File: config.mk
export PLATFORM = asap7
export DESIGN_NAME = display_scheduler
export DESIGN_NICKNAME = d
export VERILOG_FILES = /design/src/rtl/display_scheduler.sv
export SDC_FILE = /design/constraint.sdc
export NUM_CORES = 1
export LEC_CHECK = 0
export ABC_AREA = 1
export BUFFER_PORTS_ARGS = -buffer_cell BUFx2_ASAP7_75t_R
export CAP_MARGIN = 20
export CORE_ASPECT_RATIO = 2
export CORE_MARGIN = 1
export CORE_UTILIZATION = 35
export CORNER = TC
export DETAILED_ROUTE_END_ITERATION = 8
export PLACE_DENSITY = 0.55
export REMOVE_ABC_BUFFERS = 1
export SYNTH_ARGS = -nofsm -noshare
export SYNTH_HDL_FRONTEND = slang
export SYNTH_SLANG_ARGS = --single-unit
File: constraint.sdc
# times in ps, capacitances in fF
create_clock -name Clock -period 725 [get_ports Clock]
set_input_delay 181.25 -clock Clock [delete_from_list [all_inputs] [get_ports Clock]]
set_output_delay 181.25 -clock Clock [all_outputs]
set_load 0.5 [all_outputs]
File: src/rtl/display_scheduler.sv
// Display path sequencer: arbitrates processor/debug requests, converts the
// granted 16-bit value to BCD by iterative double-dabble, then holds the digits.
module display_scheduler #(
  parameter int unsigned HOLD_CYCLES = 4
) (
  input  logic        Clock,
  input  logic        Resetn,
  input  logic        Proc_Req,
  input  logic [15:0] Proc_Value,
  output logic        Proc_Ack,
  input  logic        Dbg_Req,
  input  logic [15:0] Dbg_Value,
  output logic        Dbg_Ack,
  output logic [3:0]  Thousand,
  output logic [3:0]  Hundred,
  output logic [3:0]  Ten,
  output logic [3:0]  One,
  output logic        Overflow,
  output logic        Src,
  output logic        Busy,
  output logic        Valid
);

  localparam int unsigned CNT_MAX = (HOLD_CYCLES > 16) ? HOLD_CYCLES : 16;
  localparam int unsigned CW      = $clog2(CNT_MAX);
  localparam logic [CW-1:0] CONV_LAST = CW'(15);
  localparam logic [CW-1:0] HOLD_LAST = CW'(HOLD_CYCLES - 1);

  typedef enum logic [1:0] {IDLE, LOAD, CONVERT, SHOW} state_t;

  state_t        state, state_nxt;
  logic          ptr, ptr_nxt;      // 1 = debug side favoured on contention
  logic          grant, grant_nxt;  // 1 = debug side granted
  logic [CW-1:0] cnt;
  logic [15:0]   bin;
  logic [19:0]   bcd;
  logic [19:0]   bcd_adj;
  logic [19:0]   bcd_step;
  logic [15:0]   bin_step;

  assign Busy = (state != IDLE);

  always_ff @(posedge Clock or negedge Resetn) begin
    if (!Resetn) begin
      state <= IDLE;
      ptr   <= 1'b0;
      grant <= 1'b0;
    end else begin
      state <= state_nxt;
      ptr   <= ptr_nxt;
      grant <= grant_nxt;
    end
  end

  always_comb begin
    state_nxt = state;
    ptr_nxt   = ptr;
    grant_nxt = grant;
    Proc_Ack  = 1'b0;
    Dbg_Ack   = 1'b0;
    case (state)
      IDLE: begin
        if (Proc_Req && Dbg_Req) begin
          grant_nxt = ptr;
          ptr_nxt   = ~ptr;
          state_nxt = LOAD;
        end else if (Proc_Req) begin
          grant_nxt = 1'b0;
          ptr_nxt   = 1'b1;
          state_nxt = LOAD;
        end else if (Dbg_Req) begin
          grant_nxt = 1'b1;
          ptr_nxt   = 1'b0;
          state_nxt = LOAD;
        end
      end
      LOAD: begin
        Proc_Ack  = ~grant;
        Dbg_Ack   = grant;
        state_nxt = CONVERT;
      end
      CONVERT: begin
        if (cnt == CONV_LAST) state_nxt = SHOW;
      end
      SHOW: begin
        if (cnt == HOLD_LAST) state_nxt = IDLE;
      end
      default: state_nxt = IDLE;
    endcase
  end

  // One double-dabble step: correct every BCD nibble >= 5, then shift in the next bit.
  always_comb begin
    bcd_adj = bcd;
    for (int unsigned i = 0; i < 5; i++) begin
      if (bcd[4*i +: 4] >= 4'd5) bcd_adj[4*i +: 4] = bcd[4*i +: 4] + 4'd3;
    end
  end

  assign {bcd_step, bin_step} = {bcd_adj, bin} << 1;

  always_ff @(posedge Clock or negedge Resetn) begin
    if (!Resetn) begin
      cnt      <= '0;
      bin      <= '0;
      bcd      <= '0;
      Thousand <= '0;
      Hundred  <= '0;
      Ten      <= '0;
      One      <= '0;
      Overflow <= 1'b0;
      Src      <= 1'b0;
      Valid    <= 1'b0;
    end else begin
      case (state)
        LOAD: begin
          bin <= grant ? Dbg_Value : Proc_Value;
          bcd <= '0;
          cnt <= '0;
        end
        CONVERT: begin
          bin <= bin_step;
          bcd <= bcd_step;
          if (cnt == CONV_LAST) begin
            cnt      <= '0;
            Thousand <= bcd_step[15:12];
            Hundred  <= bcd_step[11:8];
            Ten      <= bcd_step[7:4];
            One      <= bcd_step[3:0];
            Overflow <= |bcd_step[19:16];
            Src      <= grant;
            Valid    <= 1'b1;
          end else begin
            cnt <= cnt + CW'(1);
          end
        end
        SHOW: begin
          if (cnt == HOLD_LAST) cnt <= '0;
          else                  cnt <= cnt + CW'(1);
        end
        default: ;
      endcase
    end
  end

endmodule

# --- Yosys cells after proc, flatten, opt, wreduce, memory -nomap -nowiden ---
# Cells that the tools add are included.
totals:
  ff_bits: 63
  in_bits: 36
classes:
  n_addsub: 6
  magnitude_cmp: 5
  eq_ne: 8
  n_mux: 25
  bitwise_logic: 2
  n_reduce_logical: 10
op_table:
  columns: ["operator", "count"]
  rows:
  - ["$pmux 20 s2", 1]
  - ["$pmux 16 s2", 1]
  - ["$mux 4", 6]
  - ["$ge 4x3->1 const B", 5]
  - ["$add 4x2->4 const B", 4]
  - ["$mux 16", 1]
  - ["$pmux 4 s3", 1]
  - ["$mux 2", 5]
  - ["$mux 1", 8]
  - ["$pmux 2 s4", 1]
  - ["$reduce_bool 3->1", 2]
  - ["$add 4x1->4 const B", 1]
  - ["$eq 2x2->1 const B", 2]
  - ["$eq 4x2->1 const B", 1]
  - ["$eq 4x4->1 const B", 1]
  - ["$ne 2x2->1 const B", 2]
  - ["$ne 4x4->1 const B", 1]
  - ["$reduce_and 2->1", 2]
  - ["$reduce_bool 2->1", 2]
  - ["$reduce_or 4->1", 1]
  - ["$add 3x2->3 const B", 1]
  - ["$mux 3", 1]
  - ["$reduce_and 3->1", 1]
  - ["$eq 2x1->1 const B", 1]
  - ["3 further kinds", 4]

# --- Longest topological paths before layout ---
# Gate-level depths: netlist of run 1.
depth:
  word_depth: 4
  ltp_mapped: 8
  ltp_nobuf: 7

# --- Least setup slack after synthesis of run 1 ---
# No wires, ideal clock.
synth_timing:
  kind: "register to output"
  start: "register state[0]"
  end: "output port Dbg_Ack"
  arrival_time_ps: 171.8
  setup_slack_ps: 372.0
  path_stages_with_launch: 5
  n_path_buf: 1
  cell_sequence: "DFFASRHQNx1 -> INVx3 -> NAND2x2 -> NOR2x1 -> BUFx4f"
synth_via:
  elab_chain_cells: 2
synth_rtl:
  columns: ["item", "line", "rtl"]
  rows:
  - ["start: declaration", "31", "state_t state, state_nxt;"]
  - ["start signal: assignment", "49", "state <= state_nxt;"]
  - ["$eq 2x1->1", "61", "case (state)"]
  - ["$mux 1", "61", null]
  - ["end: declaration", "13", "output logic Dbg_Ack,"]
# No other way between the ends.

# --- Worst setup path after layout of run 1 ---
layout_timing:
  start: "register state[1]"
  end: "output port Dbg_Ack"
# The elaborated chain is that of the path after synthesis.

==> run metrics, run 1 <==
Worst-Margin Slew between 200 and 300 ps; die width ~10 um; global route overflow 0; CTS root buf BUFx4; worst skew pair latency 62 ps; XOR/XNOR share of the synthesized area 0.02919; share of layout cells above drive strength 1 0.2604; # DRC 0; Post-Syn Instances about 340; Peak Freq roughly 2.0 GHz; Levels on crit path 3; postcts setup bufs 0; Pleak around 0.037 uW; first-pass GRT wire length around 1.5 mm; CTS tree done; # diodes 0; routed len/inst ~1.6 um; io pins 58; complex-gate fraction of the synthesized area 0.2205; DRT M2 WL a little over 300 um; Final Hold Viols 0; CP startpoint state[1]; Layout Skew 3.829 ps; # rows 61; Slew Limit Fails 0; Worst path top cell family by delay simple AND/OR/NAND/NOR gates; CP Buf/Inv Count 1; synth top area cells DFFASRHQNx1, NOR2x1, AO21x1; routed vias/inst ~5.6; status completed; crit-path cells NAND2x2, NOR2x1, BUFx2; Peak VDD IR 1.738 mV; Tcrit/Tclk final 0.6836; Cell variety after synth 28; routed wire length a little over 900 um; Vert. Die Dim 18.81 um; wire length on M4 roughly 50 um; DRT antenna net count 0; clk sinks 63; vias in the first global route 3225; Core Region 137.9 um2; CP arrival about 310 ps; final net count about 490; Max Cap Violations 0; gpl congestion 0.5383; H-tree Lvls 3; Post-DP HPWL ~680 um; Hold Buf Count CTS 0; combinational family with the most area after synthesis compound AO/OA/AOI/OAI gates; DRT iter0 DRCs between 70 and 80; post-synthesis simple-gate area fraction 0.1890; FF-to-FF path depth 5; post-synthesis adder-cell area fraction 0; sum of negative setup slack 0 ps; Syn Area/Cell 0.1472 um2; largest net degree at the start of global routing between 60 and 70; total CTS buffers 9; RSZ-0062 raised after global routing no; Rel. slew slack 0.1560; min cycle time layout between 400 and 500 ps; Clock transition at path regs ~22 ps; DR pass1 iterations 3; DR WL M3 approximately 520 um; worst-path fanout max 14; leading area contributor after synthesis DFFASRHQNx1; FF-to-FF setup slack around 250 ps; Overall Power 556.8 uW; Max stage delay on crit path roughly 99 ps; vias roughly 3200; mapped cell area 49.46 um2; GRT Total Usage 0.06055; Synth top area share 0.4829; Setup crit end Dbg_Ack; CP max stage cell DFFASRHQNx1; kind of critical path flip-flop to primary output; maximum root-to-sink buffer count 2; Hold/Removal Path Class flip-flop to flip-flop; post_cts resized 0; Worst setup EP type primary output; #FFs+latches synth 63; Worst R2R Start state[1]; Worst EP required 544 ps; CP Launch Type flip-flop; Cell Pwr Density just over 9000 nW/um2; yosys warns 1; Die ar. approximately 200 um2; R2R Path End bin[15]; # port buffers 57; # setup viols final 0; Core Util, Final 0.4373; Starting Density 0.3587; Area Growth Syn to Fin 21.91%; sequential fraction of the synthesis area 0.4829
worst min path at each step:
stage	startpoint	endpoint	slack (ps)	cells past startpoint
after floorplan	Valid	Valid	54	1
after global placement	Valid	Valid	56	1
after detailed placement	Valid	Valid	56	1
after CTS	Valid	Valid	56	1
after global routing	Valid	Valid	58	1
final	Valid	Valid	55	1
registers in the layout (all words and copies together), names as in the netlist, 2 cells and up:
name	count
Hundred	4
One	4
Ten	4
Thousand	4
bcd	20
bin	16
cnt	4
state	2
synth_stat cells (all sizes together):
cell       count
DFFASRHQN     63
INV           51
NOR2          42
NAND2         28
AO21          27
AND2          19
AOI21         17
BUF           15
OAI22         13
AOI22          9
OAI21          9
OR3            9
XOR2           9
OA22           6
AND3           5
OA21           5
AO22           3
AO32           3
AOI211         1
NAND3          1
TIEHI          1
cell type report:
cell class | instances | area, um2
Inverter | 51 | 2.289
Clock buffer | 13 | 1.604
Fill cell | 736 | 77.57
Tap cell | 122 | 3.558
Timing Repair Buffer | 58 | 4.243
Tie cell | 63 | 2.756
Sequential cell | 63 | 23.88
Clock inverter | 3 | 0.2624
Multi-Input combinational cell | 206 | 21.70
placed cells by master (no fill, tap or decap), types with 2 or more instances in the layout:
cell type    instances
AND2x2              19
AND3x1               5
AO21x1              27
AO22x1               3
AO32x1               3
AOI21x1             17
AOI22x1              9
BUFx10               3
BUFx2               58
BUFx4                9
DFFASRHQNx1         63
INVx1               48
INVx2                2
INVx3                2
NAND2x1             27
NOR2x1              40
NOR2x2               2
OA21x2               5
OA22x2               6
OAI21x1              9
OAI22x1             13
OR3x1                9
TIEHIx1             63
XOR2x2               9
report_power, final:
group / switching [uW] / internal [uW] / total [uW]
clock: 38.5 / 42.8 / 81.4
sequential: 40.2 / 162 / 203
combinational: 152 / 121 / 273
stage by stage:
step	setup WS, ps	instances	area, um2	hold slack (ps)
3_3_place_gp	253.5	563	58.42	56.38
2_1_floorplan	315.5	383	50.62	53.90
3_5_place_dp	250.8	563	58.42	56.43
6_report	229.4	579	60.29	55.30
5_1_grt	215.2	579	60.29	57.81
4_1_cts	226.6	579	60.29	56.29
metal layers:
metal / part of all wire / track usage / vias to the layer above
M7: 0 / 0 / -
M6: 0 / 0 / 0
M5: 0.045 / 0.02700 / 0
M4: 0.055 / 0.02088 / 42
M3: 0.56 / 0.1351 / 117
M2: 0.34 / 0.1107 / 1808
M1: - / - / 1259
logic make-up (layout without fill, tap and decap cells):
group	after synthesis	after routing
xor+xnor	9	9
compound gates	93	93
simple gates	104	104
flops	63	63
other cells	1	63
buf+inv	66	125
(Power assumes the default switching activity.)
==> inputs of run 2 (changes only) <==
--- a/config.mk
+++ b/config.mk
@@ -13,7 +13,7 @@
 export CORE_UTILIZATION = 35
 export CORNER = TC
 export DETAILED_ROUTE_END_ITERATION = 8
-export PLACE_DENSITY = 0.55
+export PLACE_DENSITY = 0.57
 export REMOVE_ABC_BUFFERS = 1
 export SYNTH_ARGS = -nofsm -noshare
 export SYNTH_HDL_FRONTEND = slang
==> constraint.sdc (replaced) <==
# times in ps, capacitances in fF
create_clock -name Clock -period 440 [get_ports Clock]
set_input_delay 110 -clock Clock [delete_from_list [all_inputs] [get_ports Clock]]
set_output_delay 110 -clock Clock [all_outputs]
set_load 0.5 [all_outputs]
==> run metrics, run 2 (synthesis gave the netlist of run 1 again) <==
status completed; CP arrival 252 ps (-62 ps); kind of critical path flip-flop to primary output; clk sinks 63 (unchanged); share of layout cells above drive strength 1 0.2716 (+0.01116); Rel. slew slack 0.4772 (+0.3212); CP Launch Type flip-flop; Vert. Die Dim 18.81 um (unchanged); Peak VDD IR 4.089 mV (+140%); CTS tree done; GRT busiest layer M3; maximum root-to-sink buffer count 2 (unchanged); wire length on M4 56 um (+9.8%); Hold Buf Count CTS 0 (unchanged); Post-DP HPWL 694.2 um (+2.5%); worst skew pair latency 62 ps (about the same); H-tree Lvls 3 (unchanged); Worst-Margin Slew 167.3 ps (-102.8 ps); routed wire length 926 um (+0.76%); Top Registers bcd (20), bin (16); Peak Freq approximately 2.8 GHz; grt M3 use 0.1348 (-0.0003023); largest net degree at the start of global routing 64 (unchanged); Final Hold Viols 0 (unchanged); GRT Total Usage 0.06059 (about the same); global-route M2 utilization 0.1158 (+0.005105); DRT M2 WL 314 um (+0.96%); Layout Skew 3.966 ps (+0.1369 ps); min cycle time layout between 300 and 400 ps; Worst setup EP type primary output; Hold/Removal Path Class flip-flop to flip-flop; total CTS buffers 9 (unchanged); DRT iter0 DRCs 48 (-38%); vias 3279 (+1.6%); worst-path fanout max 9 (-5); fin area 61.03 um2 (+1.2%); # rows 61 (unchanged); first-pass GRT wire length 1.524 mm (+0.53%); # diodes 0 (unchanged); CTS root buf BUFx4; sum of negative setup slack 0 ps (unchanged); most frequent cells in the layout DFFASRHQNx1, TIEHIx1, BUFx2; Die ar. 195.7 um2 (unchanged); Clock transition at path regs 21 ps (about the same); gpl congestion 0.5360 (-0.43%); Area Growth Syn to Fin 23.41%; final net count 495 (+1.4%); Pleak 0.03816 uW (+3.2%); Starting Density 0.3587 (unchanged); # setup viols final 0 (unchanged); max reg flops 20 (unchanged); post_cts resized 0 (unchanged); io pins 58 (unchanged); DR WL M3 517 um (+0.39%); DRT antenna net count 0 (unchanged); dpl cell area 59.09 um2 (+1.1%); RSZ-0062 raised after global routing no; postcts setup bufs 0 (unchanged); Largest Register bcd; # port buffers 57 (unchanged); # DRC 0 (unchanged); Final Non-Filler Cells 586 (+1.2%); Worst EP required 330 ps (-214 ps); grt M4 use 0.01862 (-0.002251); routed len/inst 1.580 um (-0.44%); Max Cap Violations 0 (unchanged); Slew Limit Fails 0 (unchanged); DR pass1 iterations 2 (-1); Core Region 137.9 um2 (unchanged); global route overflow 0 (unchanged); Cell Pwr Density 15280 nW/um2 (+65%); Placed Cells 570 (+1.2%); die width 10.41 um (unchanged); vias in the first global route 3225 (unchanged); routed vias/inst 5.596 (+0.43%); Tcrit/Tclk final 0.8231
-- run 2: cell types whose count changed in the layout (fill, tap and decap cells not counted), sizes merged --
cell  delta
BUF      +7
-- run 2: cell type report --
class / count / area (um2)
clock buffer: 13 / 1.677
sequential: 63 / 23.88
fill: 753 / 76.82
tie: 63 / 2.756
timing repair buffer: 65 / 4.913
clock inverter: 3 / 0.2624
multi-input combinational: 206 / 21.70
inverter: 51 / 2.289
tap: 122 / 3.558
-- run 2: critical path, stage by stage (launching register included) --
cell	delay, ps
DFFASRHQNx1	97
NAND2x2	42
NOR2x1	24
BUFx2	25
-- run 2: worst paths after layout --
check                          from    endpoint  slack (ps)  cells past startpoint
max                        state[1]     Dbg_Ack          78                      3
min                           Valid       Valid          55                      1
max reg2reg                state[1]      Ten[0]         100                      7
min reg2reg                   Valid       Valid          55                      1
max in group asynchronous    Resetn  Hundred[2]         334                      2
min in group asynchronous    Resetn      bin[0]          66                      2
-- run 2: layer usage --
metal | share of wire | up-vias
M7 | 0 | -
M6 | 0 | 0
M5 | 0.040 | 0
M4 | 0.060 | 38
M3 | 0.56 | 132
M2 | 0.34 | 1836
M1 | - | 1273
-- run 2: power breakdown --
part	switching [uW]	internal, uW
Combinational	254	207
Sequential	66.1	267
Clock	64.3	74.0
Total	385	548
-- run 2: through the flow --
stage | util | hold WS (ps) | total power [uW] | setup WS [ps]
floorplan | - | 53.90 | 702.6 | 30.51
global placement | 0.4287 | 56.39 | 800.0 | 107.8
detailed placement | 0.4287 | 56.27 | 804.1 | 101.4
CTS | 0.4427 | 55.96 | 941.5 | 73.12
global route | 0.4427 | 59.13 | 974.0 | 64.25
finish | 0.4427 | 55.24 | 932.7 | 77.83
